[src/rtl/serial_capture.sv]
`default_nettype none
// ============================================================================
// Module   : serial_capture
// Purpose  : 8N1 serial receiver that writes tagged bytes into character RAM.
// Revision : 1.0
// ============================================================================

module serial_capture #(
    parameter int CLKS_PER_BIT = 10416,
    parameter int ADDR_W       = 8
) (
    input  logic              sysclk,
    input  logic              reset,
    input  logic              rx,
    input  logic              clear,
    output logic [15:0]       data_out,
    output logic              we,
    output logic [ADDR_W-1:0] addr,
    output logic              full,
    output logic              frame_err,
    output logic              busy
);

    localparam int CNT_W = $clog2(CLKS_PER_BIT);
    localparam logic [CNT_W-1:0] c_half_m1 = CNT_W'(CLKS_PER_BIT / 2 - 1);
    localparam logic [CNT_W-1:0] c_bit_m1  = CNT_W'(CLKS_PER_BIT - 1);

    localparam logic [2:0] c_st_idle  = 3'd0;
    localparam logic [2:0] c_st_start = 3'd1;
    localparam logic [2:0] c_st_data  = 3'd2;
    localparam logic [2:0] c_st_stop  = 3'd3;
    localparam logic [2:0] c_st_write = 3'd4;
    localparam logic [2:0] c_st_break = 3'd5;

    logic [1:0]        r_sync;
    logic [2:0]        r_state;
    logic [CNT_W-1:0]  r_cnt;
    logic [2:0]        r_bit_idx;
    logic [7:0]        r_shift;
    logic [15:0]       r_data;
    logic [ADDR_W-1:0] r_addr;
    logic              r_full;
    logic              r_frame_err;
    logic              w_rx_s;
    logic              w_we;

    assign w_rx_s = r_sync[1];

    // Synchroniser keeps running through clear so the line state stays current.
    always_ff @(posedge sysclk) begin
        if (reset) begin
            r_sync <= 2'b11;
        end else begin
            r_sync <= {r_sync[0], rx};
        end
    end

    // Strobe is combinational so a same-cycle clear or reset can still veto it.
    assign w_we = (r_state == c_st_write) && !r_full && !clear && !reset;

    always_ff @(posedge sysclk) begin
        if (reset) begin
            r_state     <= c_st_idle;
            r_cnt       <= '0;
            r_bit_idx   <= '0;
            r_shift     <= '0;
            r_data      <= '0;
            r_addr      <= '0;
            r_full      <= 1'b0;
            r_frame_err <= 1'b0;
        end else if (clear) begin
            r_state     <= c_st_idle;
            r_cnt       <= '0;
            r_bit_idx   <= '0;
            r_addr      <= '0;
            r_full      <= 1'b0;
            r_frame_err <= 1'b0;
        end else begin
            case (r_state)
                c_st_idle: begin
                    r_cnt     <= '0;
                    r_bit_idx <= '0;
                    if (!w_rx_s) begin
                        r_state <= c_st_start;
                    end
                end
                c_st_start: begin
                    if (r_cnt == c_half_m1) begin
                        r_cnt   <= '0;
                        r_state <= w_rx_s ? c_st_idle : c_st_data;
                    end else begin
                        r_cnt <= r_cnt + 1'b1;
                    end
                end
                c_st_data: begin
                    if (r_cnt == c_bit_m1) begin
                        r_cnt     <= '0;
                        r_shift   <= {w_rx_s, r_shift[7:1]};
                        r_bit_idx <= r_bit_idx + 1'b1;
                        if (r_bit_idx == 3'd7) begin
                            r_state <= c_st_stop;
                        end
                    end else begin
                        r_cnt <= r_cnt + 1'b1;
                    end
                end
                c_st_stop: begin
                    if (r_cnt == c_bit_m1) begin
                        r_cnt <= '0;
                        if (w_rx_s) begin
                            r_state <= c_st_write;
                            // A full buffer must not disturb the last written word.
                            if (!r_full) begin
                                r_data <= {1'b1, 7'b0, r_shift};
                            end
                        end else begin
                            r_frame_err <= 1'b1;
                            r_state     <= c_st_break;
                        end
                    end else begin
                        r_cnt <= r_cnt + 1'b1;
                    end
                end
                c_st_write: begin
                    r_state <= c_st_idle;
                    if (!r_full) begin
                        r_addr <= r_addr + 1'b1;
                        if (&r_addr) begin
                            r_full <= 1'b1;
                        end
                    end
                end
                c_st_break: begin
                    if (w_rx_s) begin
                        r_state <= c_st_idle;
                    end
                end
                default: begin
                    r_state <= c_st_idle;
                end
            endcase
        end
    end

    assign data_out  = r_data;
    assign we        = w_we;
    assign addr      = r_addr;
    assign full      = r_full;
    assign frame_err = r_frame_err;
    assign busy      = (r_state != c_st_idle);

endmodule

`default_nettype wire

[config.mk]
export PLATFORM = ihp-sg13g2
export DESIGN_NAME = serial_capture
export DESIGN_NICKNAME = d
export VERILOG_FILES = /design/src/rtl/serial_capture.sv
export SDC_FILE = /design/constraint.sdc
export NUM_CORES = 1
export LEC_CHECK = 0
export ABC_AREA = 0
export BUFFER_PORTS_ARGS = -buffer_cell sg13g2_buf_2
export CORE_MARGIN = 30
export CORE_UTILIZATION = 30
export CTS_CLUSTER_DIAMETER = 150
export DETAILED_ROUTE_END_ITERATION = 12
export PLACE_DENSITY_LB_ADDON = 0.08
export REMOVE_ABC_BUFFERS = 1
export SLEW_MARGIN = 5
export SYNTH_ARGS = -nofsm -noshare
export SYNTH_HDL_FRONTEND = slang
export SYNTH_SLANG_ARGS = --single-unit
[constraint.sdc]
create_clock -name sysclk -period 1.65 [get_ports sysclk]
set_input_delay 0.33 -clock sysclk [delete_from_list [all_inputs] [get_ports sysclk]]
set_output_delay 0.33 -clock sysclk [all_outputs]
set_load 0.01 [all_outputs]
# After elaboration in Yosys (flattened, before gate mapping)
# Cells that the tools add are included.
# totals
register_bits,49
input_bits,4
out_inout_bits,28
word_cells,64
# op_classes
add_sub_neg,3
eq_ne,14
n_mux,16
bitwise_logic,3
n_reduce_logical,19
# ops
op,n
one-hot mux 14 bit (3 select lines),1
two-way mux 14 bit,2
two-way mux 3 bit,7
one-hot mux 3 bit (5 select lines),1
"adder 14 x 1 -> 14 bit, second input constant",1
"== test 14 x 13 -> 1 bit, second input constant",1
"== test 14 bit, second input constant",1
"inequality test 2 bit, second input constant",6
"== test 3 bit, second input constant",3
"adder 8 x 1 -> 8 bit, second input constant",1
AND reduction 8 bit,1
"== test 3 x 2 -> 1 bit, second input constant",2
one-hot mux 3 bit (2 select lines),1
AND reduction 3 bit,2
AND reduction 6 bit,1
nonzero test 3 bit,2
AND reduction 5 bit,1
AND reduction 2 bit,2
OR reduction 2 bit,2
"adder 3 x 1 -> 3 bit, second input constant",1
"== test 3 x 1 -> 1 bit, second input constant",1
logical AND 1 bit,3
logical NOT 1 bit,3
logical NOT 3 bit,1
4 further kinds,8

# Longest topological paths before layout
# Gate-level depths: netlist (run 1).
# depth
depth_word,4
depth_mapped,6
ltp_nobuf,5

# Least setup slack after synthesis (run 1)
# OpenSTA, ideal clock, no wires.
# synth_path
path_kind,reg2reg
start,register r_cnt[3]
end,register r_shift[0]
setup_time_ps,122
arrival_time_ps,1206
t_required_ps,1528
setup_slack_ps,322
stages_incl_launch_ff,7
synth_period_minus_slack_ps,1328
path_cell_list,dfrbpq_1 > nand4_1 > or4_1 > nor4_2 > nor2b_2 > buf_8 > mux2_1
# synth_via
elab_chain_len,2
# synth_rtl
item,line,text
from (decl),37,logic [CNT_W-1:0] r_cnt;
from (signal assigned),92,r_cnt <= r_cnt + 1'b1;
from (signal assigned),104,r_cnt <= r_cnt + 1'b1;
from (signal assigned),121,r_cnt <= r_cnt + 1'b1;
== test 14 bit,96,if (r_cnt == c_bit_m1) begin
AND reduction 3 bit (no source line),-,
to (signal assigned),98,"r_shift <= {w_rx_s, r_shift[7:1]};"
to (decl),39,logic [7:0] r_shift;
# Every way passes these cells.
# A chain may end at the register's enable or synchronous reset.

# Worst setup path after layout (run 1)
# layout_path
start,register r_cnt[3]
end,register r_shift[5]
# The elaborated chain is that of the path after synthesis.

==> report_table.html, run 1 <==
<table>
<tr><th>Metric</th><th>Value</th></tr>
<tr><th colspan="2">Die</th></tr>
<tr><td>Core ar.</td><td>0.01492 sq mm</td></tr>
<tr><td>Number of tap cells added at floorplan</td><td>0</td></tr>
<tr><td>Starting density of the core</td><td>30.86%</td></tr>
<tr><td>Die span in y</td><td>183.9 um</td></tr>
<tr><td>DIE AREA</td><td>0.03382 sq mm</td></tr>
<tr><td>Die outline width</td><td>183.9 um</td></tr>
<tr><td>Top-level port count</td><td>32</td></tr>
<tr><td>Number of placement rows</td><td>32</td></tr>
<tr><th colspan="2">Timing</th></tr>
<tr><td>Final period utilization</td><td>89.23%</td></tr>
<tr><td>Setup Total Neg Slack</td><td>0 ns</td></tr>
<tr><td>Slew at the pin closest to its max-slew limit</td><td>0.3958 ns</td></tr>
<tr><td>Worst hold slack across all endpoints</td><td>0.2583 ns</td></tr>
<tr><td>Tmin final</td><td>1.472 ns</td></tr>
<tr><td>Worst relative slew slack</td><td>84.21%</td></tr>
<tr><td>Setup repair after global routing missed its margin</td><td>false</td></tr>
<tr><td>Final setup violating endpoints</td><td>0</td></tr>
<tr><td>Count of final hold-check violations</td><td>0</td></tr>
<tr><td>Final worst clock skew</td><td>0.006545 ns</td></tr>
<tr><td>Maximum clock rate</td><td>679.2 MHz</td></tr>
<tr><td>Final slew viol count</td><td>0</td></tr>
<tr><td>Pins over their fanout limit</td><td>0</td></tr>
<tr><td>Post-route setup slack</td><td>0.1777 ns</td></tr>
<tr><th colspan="2">Synthesis</th></tr>
<tr><td>Prevailing post-synth register cell</td><td>sg13g2_dfrbpq_1</td></tr>
<tr><td>Gate Count Post-Synth</td><td>264</td></tr>
<tr><td>Cell area after technology mapping</td><td>0.004605 sq mm</td></tr>
<tr><td>Sequential element share of the synthesized area</td><td>52.13%</td></tr>
<tr><td>Post-synthesis average cell area</td><td>17.44 sq um</td></tr>
<tr><td>Yosys warns</td><td>1</td></tr>
<tr><td>Distinct cell type count of the synthesized netlist</td><td>31</td></tr>
<tr><td>Synthesized flop and latch total</td><td>49</td></tr>
<tr><th colspan="2">Power</th></tr>
<tr><td>Portion of total power attributed to the clock network</td><td>23.2%</td></tr>
<tr><td>Fraction of power consumed by combinational cells</td><td>2.0%</td></tr>
<tr><td>Cell Int Power</td><td>0.001820 W</td></tr>
<tr><td>Max rail drop VDD</td><td>2.483 mV</td></tr>
<tr><td>Sw Pwr</td><td>0.0003161 W</td></tr>
<tr><td>Overall Power</td><td>0.002137 W</td></tr>
<tr><td>Pwr Density</td><td>399.8 mW/mm^2</td></tr>
<tr><td>Sequential cell fraction of total power</td><td>74.8%</td></tr>
<tr><td>Switching share of power</td><td>14.79%</td></tr>
<tr><td>Static leakage</td><td>612.2 nW</td></tr>
<tr><th colspan="2">Finish</th></tr>
<tr><td>Layout overhead on the synthesized area</td><td>16.08%</td></tr>
<tr><td>Cell Count, Final, Fillers Out</td><td>355</td></tr>
<tr><td>Fraction of layout cells with a size suffix above 1</td><td>11.27%</td></tr>
<tr><td>Nets</td><td>354</td></tr>
<tr><td>Number of diodes added for antenna fixing</td><td>0</td></tr>
<tr><td>Highest-count cells in the layout ignoring fill and taps</td><td>49 x sg13g2_dfrbpq_1, 49 x sg13g2_tiehi, 29 x sg13g2_nor2_1</td></tr>
<tr><th colspan="2">Setup path</th></tr>
<tr><td>Path depth of the worst reg2reg path</td><td>5</td></tr>
<tr><td>Max FO, Critical Path</td><td>8</td></tr>
<tr><td>Required time of the critical path</td><td>1.77 ns</td></tr>
<tr><td>R2r startpoint</td><td>r_cnt[3]</td></tr>
<tr><td>Worst path cell trace</td><td>nand4_1, or4_1, nor4_2, nor2b_2, mux2_1</td></tr>
<tr><td>Register-to-register setup slack</td><td>0.18 ns</td></tr>
<tr><td>Slowest-stage cell, CP</td><td>sg13g2_or4_1</td></tr>
<tr><td>Kind of end point of the critical path</td><td>flip-flop</td></tr>
<tr><td>Class of the most critical setup path</td><td>flip-flop to flip-flop</td></tr>
<tr><td>Arrival time worst endpoint</td><td>1.59 ns</td></tr>
<tr><td>Endpoint of the most critical register-to-register path</td><td>r_shift[5]</td></tr>
<tr><td>Max incr delay on CP</td><td>0.28 ns</td></tr>
<tr><td>Startpoint kind of the worst setup timing path</td><td>flip-flop</td></tr>
<tr><th colspan="2">GRT</th></tr>
<tr><td>Overall global routing resource usage</td><td>3.375%</td></tr>
<tr><td>Maximum number of pins on one net before global-route repair</td><td>9</td></tr>
<tr><td>Wire length of the first global-routing pass</td><td>12.69 mm</td></tr>
<tr><td>Antenna violations before repair</td><td>0</td></tr>
<tr><td>Remaining global-route overflow</td><td>0</td></tr>
<tr><td>Vias in the first global route</td><td>1,979</td></tr>
<tr><th colspan="2">Clocking</th></tr>
<tr><td>Post-CTS clock slew at the launch and capture registers of the worst setup and hold paths</td><td>0.06 ns</td></tr>
<tr><td>Cell chosen for the clock root</td><td>sg13g2_buf_4</td></tr>
<tr><td>Worst-skew pair later-pin latency</td><td>0.24 ns</td></tr>
<tr><td>Sink count of the clock tree</td><td>49</td></tr>
<tr><td>H-tree depth reported by CTS</td><td>3</td></tr>
<tr><td>CTS Buf Count</td><td>9</td></tr>
<tr><td>Buffers inserted during post-CTS setup optimization</td><td>0</td></tr>
<tr><td>Number of hold buffers added after cts</td><td>0</td></tr>
<tr><td>Clock Path Buffers</td><td>2</td></tr>
<tr><td>Clock tree from TritonCTS</td><td>built</td></tr>
<tr><td>Cells resized by post-CTS repair</td><td>0</td></tr>
<tr><th colspan="2">Drt</th></tr>
<tr><td>Via Count</td><td>1,823</td></tr>
<tr><td>Number of detailed-routing iterations run before antenna repair</td><td>4</td></tr>
<tr><td>Number of routed nets with antenna violations</td><td>0</td></tr>
<tr><td>Number of DRC violations after detailed routing</td><td>0</td></tr>
<tr><td>Routed wire length per instance</td><td>22.40 um</td></tr>
<tr><td>Vias per cell</td><td>5.135</td></tr>
<tr><td>Total Routed Length</td><td>7.952 mm</td></tr>
<tr><td>DRC marker count from the first detailed-route iteration</td><td>59</td></tr>
<tr><th colspan="2">Worst hold path</th></tr>
<tr><td>Source of the worst hold timing path</td><td>rx</td></tr>
<tr><td>Worst min-delay path endpoint</td><td>r_sync[0]</td></tr>
<tr><td>Worst hold-check path type</td><td>input port to flip-flop</td></tr>
<tr><td>Cell depth of the worst min-delay path</td><td>2</td></tr>
<tr><th colspan="2">Placement</th></tr>
<tr><td>Weighted congestion reported at the end of routability-driven placement</td><td>0.5016</td></tr>
<tr><td>Port Buffers</td><td>24</td></tr>
<tr><td>Hpwl dp</td><td>6.250 mm</td></tr>
<tr><td>Worst slack at placement</td><td>0.1723 ns</td></tr>
<tr><td>Placed Cells incl. Taps</td><td>339</td></tr>
<tr><th colspan="2">Outcome</th></tr>
<tr><td>Result of the run</td><td>finished clean</td></tr>
<tr><th colspan="2">Job</th></tr>
<tr><td>Maxcap violations</td><td>0</td></tr>
</table>
-- flip-flops by register name, summed over array words and instances, names as in the netlist --
name       cells
data_out       9
r_bit_idx      3
r_cnt         14
r_state        3
r_shift        8
r_sync         2
addr           8
frame_err      1
full           1
-- synth_stat cells, types with 9 or more instances --
master	number	area (sq um)
sg13g2_nand3_1	14	127.0
sg13g2_nor2_1	29	210.5
sg13g2_nor2b_1	24	217.7
sg13g2_dfrbpq_1	49	2400
sg13g2_a21oi_1	10	90.72
sg13g2_nand2_1	14	101.6
sg13g2_buf_1	14	101.6
sg13g2_nand2b_1	10	90.72
sg13g2_xor2_1	15	217.7
sg13g2_o21ai_1	9	81.65
sg13g2_mux2_1	17	308.4
-- through the flow --
stage / cell area (sq um) / util (%)
2_1_floorplan: 4839 / -
3_3_place_gp: 5176 / 34.69
3_5_place_dp: 5176 / 34.69
4_1_cts: 5345 / 35.82
5_1_grt: 5345 / 35.82
6_report: 5345 / 35.82
-- area by class of cell --
cell class | count | area (sq um)
timing repair buffer | 38 | 337.5
inverter | 8 | 43.55
multi-input combinational | 188 | 1989
clock buffer | 9 | 130.6
tie | 56 | 406.4
sequential | 49 | 2400
clock inverter | 7 | 38.10
fill | 973 | 9576
-- how the worst max path moves through the flow --
stage	from	slack [ns]	cells after the start	to
after floorplan	r_cnt[3]	0.26	5	data_out[0]
after global placement	r_cnt[1]	0.17	5	r_shift[4]
after detailed placement	r_cnt[1]	0.17	5	r_shift[3]
after CTS	r_cnt[1]	0.16	5	r_shift[5]
after global routing	r_cnt[8]	0.07	6	data_out[6]
final	r_cnt[3]	0.18	5	r_shift[5]
-- cell families after synthesis --
family	after synthesis	share of synthesized area, %
DFF	49	52.13
buffers and inverters	25	4.374
other	2	0.3152
AOI/OAI and AO/OA	22	4.570
xor gates and xnor gates	20	6.304
and+or+nand+nor	129	25.61
muxes	17	6.698
-- layer usage --
| metal | routed length [um] | vias up | GRT usage (%) | share of wire [%] |
|---|---|---|---|---|
| Metal5 | 0 | - | 0 | 0 |
| Metal4 | 81 | 0 | 0 | 1.0 |
| Metal3 | 3911 | 15 | 6.076 | 49 |
| Metal2 | 3959 | 773 | 7.538 | 50 |
| Metal1 | - | 1035 | - | - |
-- power by group through the flow --
| stage | Combinational [W] | Sequential [W] | Clock, W |
|---|---|---|---|
| 6_report | 0.0000423 | 0.00160 | 0.000496 |
| 5_1_grt | 0.0000518 | 0.00159 | 0.000579 |
| 4_1_cts | 0.0000413 | 0.00160 | 0.000534 |
| 3_5_place_dp | 0.0000411 | 0.00162 | 0 |
| 3_3_place_gp | 0.0000418 | 0.00162 | 0 |
| 2_1_floorplan | 0.0000246 | 0.00162 | 0 |
-- critical path, delay by kind of cell (launching register included) --
kind,cells,cell delay (ns)
and+or+nand+nor,4,0.93
DFF,1,0.21
muxes,1,0.21
No activity file was read; power rests on OpenSTA's default activity.
==> run 2: changes to the inputs <==
==> constraint.sdc (replaced) <==
create_clock -name sysclk -period 1.65 [get_ports sysclk]
set_input_delay 0.165 -clock sysclk [delete_from_list [all_inputs] [get_ports sysclk]]
set_output_delay 0.165 -clock sysclk [all_outputs]
set_load 0.01 [all_outputs]
==> report_table.html, run 2 (synthesis results as in run 1) <==
<table>
<tr><th>Metric</th><th>Value</th></tr>
<tr><th colspan="2">Outcome</th></tr>
<tr><td>Result of the run</td><td>finished clean</td></tr>
<tr><th colspan="2">Timing</th></tr>
<tr><td>Slew at the pin closest to its max-slew limit</td><td>0.4323 ns</td></tr>
<tr><td>Pins over their fanout limit</td><td>0</td></tr>
<tr><td>Setup repair after global routing missed its margin</td><td>false</td></tr>
<tr><td>Worst hold slack across all endpoints</td><td>0.09374 ns</td></tr>
<tr><td>Final setup violating endpoints</td><td>0</td></tr>
<tr><td>Setup Total Neg Slack</td><td>0 ns</td></tr>
<tr><td>Count of final hold-check violations</td><td>0</td></tr>
<tr><td>Final period utilization</td><td>91.50%</td></tr>
<tr><td>Final worst clock skew</td><td>0.006347 ns</td></tr>
<tr><td>Maximum clock rate</td><td>662.4 MHz</td></tr>
<tr><td>Tmin final</td><td>1.510 ns</td></tr>
<tr><td>Worst relative slew slack</td><td>82.76%</td></tr>
<tr><td>Final slew viol count</td><td>0</td></tr>
<tr><th colspan="2">Power</th></tr>
<tr><td>Max rail drop VDD</td><td>3.470 mV</td></tr>
<tr><td>Static leakage</td><td>612.5 nW</td></tr>
<tr><td>Pwr Density</td><td>401.2 mW/mm^2</td></tr>
<tr><th colspan="2">GRT</th></tr>
<tr><td>Overall global routing resource usage</td><td>3.328%</td></tr>
<tr><td>Vias in the first global route</td><td>1,928</td></tr>
<tr><td>Remaining global-route overflow</td><td>0</td></tr>
<tr><td>Antenna violations before repair</td><td>0</td></tr>
<tr><td>Maximum number of pins on one net before global-route repair</td><td>9</td></tr>
<tr><td>Wire length of the first global-routing pass</td><td>12.47 mm</td></tr>
<tr><th colspan="2">Finish</th></tr>
<tr><td>Number of diodes added for antenna fixing</td><td>0</td></tr>
<tr><td>Fraction of layout cells with a size suffix above 1</td><td>10.99%</td></tr>
<tr><td>Post-route core utilization</td><td>35.71%</td></tr>
<tr><td>Number of filler cells placed in the layout</td><td>972</td></tr>
<tr><td>Highest-count cells in the layout ignoring fill and taps</td><td>49 x sg13g2_dfrbpq_1, 49 x sg13g2_tiehi, 29 x sg13g2_nor2_1</td></tr>
<tr><td>Register containing the most flip-flops in the final layout</td><td>r_cnt</td></tr>
<tr><td>Flip-flop count of the largest register, all copies and words added</td><td>14</td></tr>
<tr><td>Nets</td><td>354</td></tr>
<tr><td>Layout overhead on the synthesized area</td><td>15.72%</td></tr>
<tr><th colspan="2">Clocking</th></tr>
<tr><td>Clock Path Buffers</td><td>2</td></tr>
<tr><td>Sink count of the clock tree</td><td>49</td></tr>
<tr><td>Number of hold buffers added after cts</td><td>0</td></tr>
<tr><td>CTS Buf Count</td><td>9</td></tr>
<tr><td>H-tree depth reported by CTS</td><td>3</td></tr>
<tr><td>Cells resized by post-CTS repair</td><td>0</td></tr>
<tr><td>Cell chosen for the clock root</td><td>sg13g2_buf_4</td></tr>
<tr><td>Worst-skew pair later-pin latency</td><td>0.24 ns</td></tr>
<tr><td>Buffers inserted during post-CTS setup optimization</td><td>0</td></tr>
<tr><td>Clock tree from TritonCTS</td><td>built</td></tr>
<tr><td>Post-CTS clock slew at the launch and capture registers of the worst setup and hold paths</td><td>0.05 ns</td></tr>
<tr><th colspan="2">Worst hold path</th></tr>
<tr><td>Worst hold-check path type</td><td>input port to flip-flop</td></tr>
<tr><th colspan="2">Setup path</th></tr>
<tr><td>Required time of the critical path</td><td>1.77 ns</td></tr>
<tr><td>Startpoint kind of the worst setup timing path</td><td>flip-flop</td></tr>
<tr><td>Arrival time worst endpoint</td><td>1.63 ns</td></tr>
<tr><td>Kind of end point of the critical path</td><td>flip-flop</td></tr>
<tr><td>Max FO, Critical Path</td><td>8</td></tr>
<tr><td>Class of the most critical setup path</td><td>flip-flop to flip-flop</td></tr>
<tr><th colspan="2">Drt</th></tr>
<tr><td>DRC marker count from the first detailed-route iteration</td><td>42</td></tr>
<tr><td>Number of detailed-routing iterations run before antenna repair</td><td>4</td></tr>
<tr><td>Via Count</td><td>1,816</td></tr>
<tr><td>Number of routed nets with antenna violations</td><td>0</td></tr>
<tr><td>Routed wire length per instance</td><td>22.46 um</td></tr>
<tr><td>Number of DRC violations after detailed routing</td><td>0</td></tr>
<tr><td>Vias per cell</td><td>5.115</td></tr>
<tr><td>Total Routed Length</td><td>7.974 mm</td></tr>
<tr><th colspan="2">Job</th></tr>
<tr><td>Maxcap violations</td><td>0</td></tr>
<tr><th colspan="2">Die</th></tr>
<tr><td>Die outline width</td><td>183.9 um</td></tr>
<tr><td>DIE AREA</td><td>0.03382 sq mm</td></tr>
<tr><td>Core ar.</td><td>0.01492 sq mm</td></tr>
<tr><td>Top-level port count</td><td>32</td></tr>
<tr><td>Number of placement rows</td><td>32</td></tr>
<tr><td>Starting density of the core</td><td>30.86%</td></tr>
<tr><td>Die span in y</td><td>183.9 um</td></tr>
<tr><td>Number of tap cells added at floorplan</td><td>0</td></tr>
<tr><th colspan="2">Placement</th></tr>
<tr><td>Port Buffers</td><td>24</td></tr>
<tr><td>Hpwl dp</td><td>6.202 mm</td></tr>
<tr><td>Weighted congestion reported at the end of routability-driven placement</td><td>0.5029</td></tr>
</table>
==> run 2: cell types whose count changed in the layout (fill, tap and decap cells not counted) <==
cell          delta
sg13g2_buf_1     +1
sg13g2_buf_8     -1
==> run 2: final cells by class <==
class                      count  area (sq um)  share of cell area, %
multi-input combinational    188          1989                  37.32
sequential                    49          2400                  45.05
clock inverter                 7         38.10                 0.7150
tie                           56         406.4                  7.627
inverter                       8         43.55                 0.8172
clock buffer                   9         130.6                  2.451
timing repair buffer          38         321.1                  6.027
==> run 2: final timing paths <==
kind	startpoint	cells past startpoint	end	slack, ns
setup / recovery	r_cnt[1]	5	r_shift[4]	0.14
hold / removal	rx	2	r_sync[0]	0.09
setup reg to reg	r_cnt[1]	5	r_shift[4]	0.14
hold reg to reg	data_out[15]	2	data_out[15]	0.30
==> run 2: worst max-delay path, stage by stage, from the launching register on <==
cell and delay [ns]:
sg13g2_dfrbpq_1 0.22, sg13g2_nand4_1 0.25, sg13g2_or4_1 0.29, sg13g2_nor4_2 0.15, sg13g2_nor2b_2 0.27, sg13g2_mux2_1 0.21
==> run 2: where the power goes <==
| part | internal, W | total (W) | switching, W |
|---|---|---|---|
| Combinational | 0.00000869 | 0.0000424 | 0.0000336 |
| Sequential | 0.00160 | 0.00160 | 0.00000135 |
| Clock | 0.000214 | 0.000497 | 0.000282 |
| Total | 0.00182 | 0.00214 | 0.000317 |
==> run 2: metal layers <==
| metal | vias up | wire length, um | track usage [%] |
|---|---|---|---|
| Metal4 | 0 | 56 | 0 |
| Metal2 | 772 | 3936 | 7.407 |
| Metal3 | 6 | 3980 | 6.014 |
| Metal5 | - | 0 | 0 |
| Metal1 | 1038 | - | - |
==> run 2: per-stage QoR <==
stage | cells | total power (W) | setup slack [ns] | cell area, sq um
2_1_floorplan | 301 | 0.001647 | 0.2578 | 4839
3_5_place_dp | 339 | 0.001663 | 0.1679 | 5160
3_3_place_gp | 339 | 0.001664 | 0.1766 | 5160
5_1_grt | 355 | 0.002213 | 0.02578 | 5329
4_1_cts | 355 | 0.002162 | 0.1528 | 5329
6_report | 355 | 0.002138 | 0.1403 | 5329
==> run 3: changes to the inputs <==
- clock period: 1.65 -> 1.7 ns (I/O delays scaled with it)
==> report_table.html, run 3 (synthesis results as in run 1) <==
<table>
<tr><th>Metric</th><th>Value</th></tr>
<tr><th colspan="2">Drt</th></tr>
<tr><td>Number of routed nets with antenna violations</td><td>0</td></tr>
<tr><td>Routed wire length per instance</td><td>22.38 um</td></tr>
<tr><td>Vias per cell</td><td>5.146</td></tr>
<tr><td>Total Routed Length</td><td>7.946 mm</td></tr>
<tr><td>DRC marker count from the first detailed-route iteration</td><td>49</td></tr>
<tr><td>Via Count</td><td>1,827</td></tr>
<tr><td>Number of DRC violations after detailed routing</td><td>0</td></tr>
<tr><td>Number of detailed-routing iterations run before antenna repair</td><td>4</td></tr>
<tr><th colspan="2">Timing</th></tr>
<tr><td>Setup Total Neg Slack</td><td>0 ns</td></tr>
<tr><td>Final period utilization</td><td>87.20%</td></tr>
<tr><td>Slew at the pin closest to its max-slew limit</td><td>0.4318 ns</td></tr>
<tr><td>Final worst clock skew</td><td>0.005553 ns</td></tr>
<tr><td>Final slew viol count</td><td>0</td></tr>
<tr><td>Maximum clock rate</td><td>674.6 MHz</td></tr>
<tr><td>Worst hold slack across all endpoints</td><td>0.1002 ns</td></tr>
<tr><td>Count of final hold-check violations</td><td>0</td></tr>
<tr><td>Setup repair after global routing missed its margin</td><td>false</td></tr>
<tr><td>Tmin final</td><td>1.482 ns</td></tr>
<tr><td>Pins over their fanout limit</td><td>0</td></tr>
<tr><td>Final setup violating endpoints</td><td>0</td></tr>
<tr><td>Worst relative slew slack</td><td>82.78%</td></tr>
<tr><th colspan="2">GRT</th></tr>
<tr><td>Remaining global-route overflow</td><td>0</td></tr>
<tr><td>Wire length of the first global-routing pass</td><td>12.63 mm</td></tr>
<tr><td>Maximum number of pins on one net before global-route repair</td><td>9</td></tr>
<tr><td>Overall global routing resource usage</td><td>3.328%</td></tr>
<tr><td>Vias in the first global route</td><td>2,039</td></tr>
<tr><td>Antenna violations before repair</td><td>0</td></tr>
<tr><th colspan="2">Finish</th></tr>
<tr><td>Area of combinational cells with multiple inputs</td><td>0.001989 sq mm</td></tr>
<tr><td>Layout overhead on the synthesized area</td><td>15.72%</td></tr>
<tr><td>Highest-count cells in the layout ignoring fill and taps</td><td>49 x sg13g2_dfrbpq_1, 49 x sg13g2_tiehi, 29 x sg13g2_nor2_1</td></tr>
<tr><td>Post-route core utilization</td><td>35.71%</td></tr>
<tr><td>Nets</td><td>354</td></tr>
<tr><td>Flip-flop count of the largest register, all copies and words added</td><td>14</td></tr>
<tr><td>Fraction of layout cells with a size suffix above 1</td><td>10.99%</td></tr>
<tr><td>Combined flip-flop and latch cell area</td><td>0.002400 sq mm</td></tr>
<tr><td>Number of diodes added for antenna fixing</td><td>0</td></tr>
<tr><td>Register containing the most flip-flops in the final layout</td><td>r_cnt</td></tr>
<tr><td>Number of filler cells placed in the layout</td><td>978</td></tr>
<tr><th colspan="2">Power</th></tr>
<tr><td>Fraction of power consumed by combinational cells</td><td>2.0%</td></tr>
<tr><td>Cell Int Power</td><td>0.001767 W</td></tr>
<tr><td>Sequential cell fraction of total power</td><td>74.9%</td></tr>
<tr><td>Max rail drop VDD</td><td>4.837 mV</td></tr>
<tr><td>Static leakage</td><td>613.3 nW</td></tr>
<tr><td>Sw Pwr</td><td>0.0003058 W</td></tr>
<tr><td>Switching share of power</td><td>14.75%</td></tr>
<tr><td>Portion of total power attributed to the clock network</td><td>23.2%</td></tr>
<tr><td>Pwr Density</td><td>389.0 mW/mm^2</td></tr>
<tr><th colspan="2">Setup path</th></tr>
<tr><td>Startpoint kind of the worst setup timing path</td><td>flip-flop</td></tr>
<tr><td>Required time of the critical path</td><td>1.82 ns</td></tr>
<tr><td>Worst path cell trace</td><td>nand4_1, or4_1, nor4_2, nor2b_2, mux2_1</td></tr>
<tr><td>Max FO, Critical Path</td><td>8</td></tr>
<tr><td>Register-to-register setup slack</td><td>0.22 ns</td></tr>
<tr><td>Arrival time worst endpoint</td><td>1.60 ns</td></tr>
<tr><td>Max incr delay on CP</td><td>0.29 ns</td></tr>
<tr><td>Endpoint of the most critical register-to-register path</td><td>r_shift[3]</td></tr>
<tr><td>R2r startpoint</td><td>r_cnt[1]</td></tr>
<tr><td>Slowest-stage cell, CP</td><td>sg13g2_or4_1</td></tr>
<tr><td>CP bufs+invs</td><td>0</td></tr>
<tr><td>Class of the most critical setup path</td><td>flip-flop to flip-flop</td></tr>
<tr><td>Path depth of the worst reg2reg path</td><td>5</td></tr>
<tr><td>Largest delay share family, worst path</td><td>simple AND/OR/NAND/NOR gates</td></tr>
<tr><td>Kind of end point of the critical path</td><td>flip-flop</td></tr>
<tr><th colspan="2">Clocking</th></tr>
<tr><td>Worst-skew pair later-pin latency</td><td>0.24 ns</td></tr>
<tr><td>Cell chosen for the clock root</td><td>sg13g2_buf_4</td></tr>
<tr><td>CTS Buf Count</td><td>9</td></tr>
<tr><td>Clock tree from TritonCTS</td><td>built</td></tr>
<tr><td>Clock Path Buffers</td><td>2</td></tr>
<tr><td>H-tree depth reported by CTS</td><td>3</td></tr>
<tr><td>Post-CTS clock slew at the launch and capture registers of the worst setup and hold paths</td><td>0.05 ns</td></tr>
<tr><td>Cells resized by post-CTS repair</td><td>0</td></tr>
<tr><td>Sink count of the clock tree</td><td>49</td></tr>
<tr><td>Number of hold buffers added after cts</td><td>0</td></tr>
<tr><td>Buffers inserted during post-CTS setup optimization</td><td>0</td></tr>
<tr><th colspan="2">Die</th></tr>
<tr><td>Die span in y</td><td>183.9 um</td></tr>
<tr><td>Core ar.</td><td>0.01492 sq mm</td></tr>
<tr><td>Number of placement rows</td><td>32</td></tr>
<tr><td>Top-level port count</td><td>32</td></tr>
<tr><td>DIE AREA</td><td>0.03382 sq mm</td></tr>
<tr><td>Number of tap cells added at floorplan</td><td>0</td></tr>
<tr><td>Die outline width</td><td>183.9 um</td></tr>
<tr><td>Starting density of the core</td><td>30.86%</td></tr>
<tr><th colspan="2">Worst hold path</th></tr>
<tr><td>Worst min-delay path endpoint</td><td>r_sync[0]</td></tr>
<tr><td>Worst hold-check path type</td><td>input port to flip-flop</td></tr>
<tr><td>Cell depth of the worst min-delay path</td><td>2</td></tr>
<tr><td>Source of the worst hold timing path</td><td>rx</td></tr>
<tr><th colspan="2">Outcome</th></tr>
<tr><td>Result of the run</td><td>finished clean</td></tr>
<tr><th colspan="2">Placement</th></tr>
<tr><td>Port Buffers</td><td>24</td></tr>
<tr><td>Weighted congestion reported at the end of routability-driven placement</td><td>0.5031</td></tr>
<tr><td>Hpwl dp</td><td>6.147 mm</td></tr>
<tr><th colspan="2">Job</th></tr>
<tr><td>Maxcap violations</td><td>0</td></tr>
</table>
## run 3: final cells by class
cell class                      instances  area share, %
Sequential cell                        49          45.05
Multi-Input combinational cell        188          37.32
Tie cell                               56          7.627
Timing Repair Buffer                   38          6.027
Clock buffer                            9          2.451
Inverter                                8         0.8172
Clock inverter                          7         0.7150
## run 3: metrics by stage
stage	setup WS, ns	area, sq um	power, W	cells
final	0.2176	5329	0.002073	355
after floorplan	0.3078	4839	0.001599	301
after detailed placement	0.2208	5160	0.001614	339
after global placement	0.2316	5160	0.001615	339
after global routing	0.08403	5329	0.002153	355
after CTS	0.1989	5329	0.002105	355
## run 3: how the worst max path moves through the flow
stage | startpoint | end | cells past startpoint
6_report | r_cnt[1] | r_shift[3] | 5
3_5_place_dp | r_cnt[1] | r_shift[4] | 5
3_3_place_gp | r_cnt[1] | r_shift[4] | 5
5_1_grt | r_cnt[1] | r_shift[3] | 5
2_1_floorplan | r_cnt[3] | data_out[0] | 5
4_1_cts | r_cnt[1] | r_shift[6] | 5
## run 3: worst register-to-register path, delay by kind of cell, from the launching register on
kind          cells  stage delay, ns
mux               1            0.21
simple gates      4            0.94
flops             1            0.22
## run 3: power by group through the flow
| stage | sequential (W) | combinational (W) | clock (W) |
|---|---|---|---|
| final | 0.00155 | 0.0000413 | 0.000480 |
| after floorplan | 0.00157 | 0.0000239 | 0 |
| after CTS | 0.00155 | 0.0000397 | 0.000515 |
| after global placement | 0.00157 | 0.0000397 | 0 |
| after detailed placement | 0.00157 | 0.0000394 | 0 |
| after global routing | 0.00155 | 0.0000490 | 0.000556 |
## run 3: metal layers
layer	wire (um)	up-vias	track usage, %
Metal3	3989	6	6.034
Metal1	-	1039	-
Metal2	3910	782	7.381
Metal5	0	-	0
Metal4	46	0	0
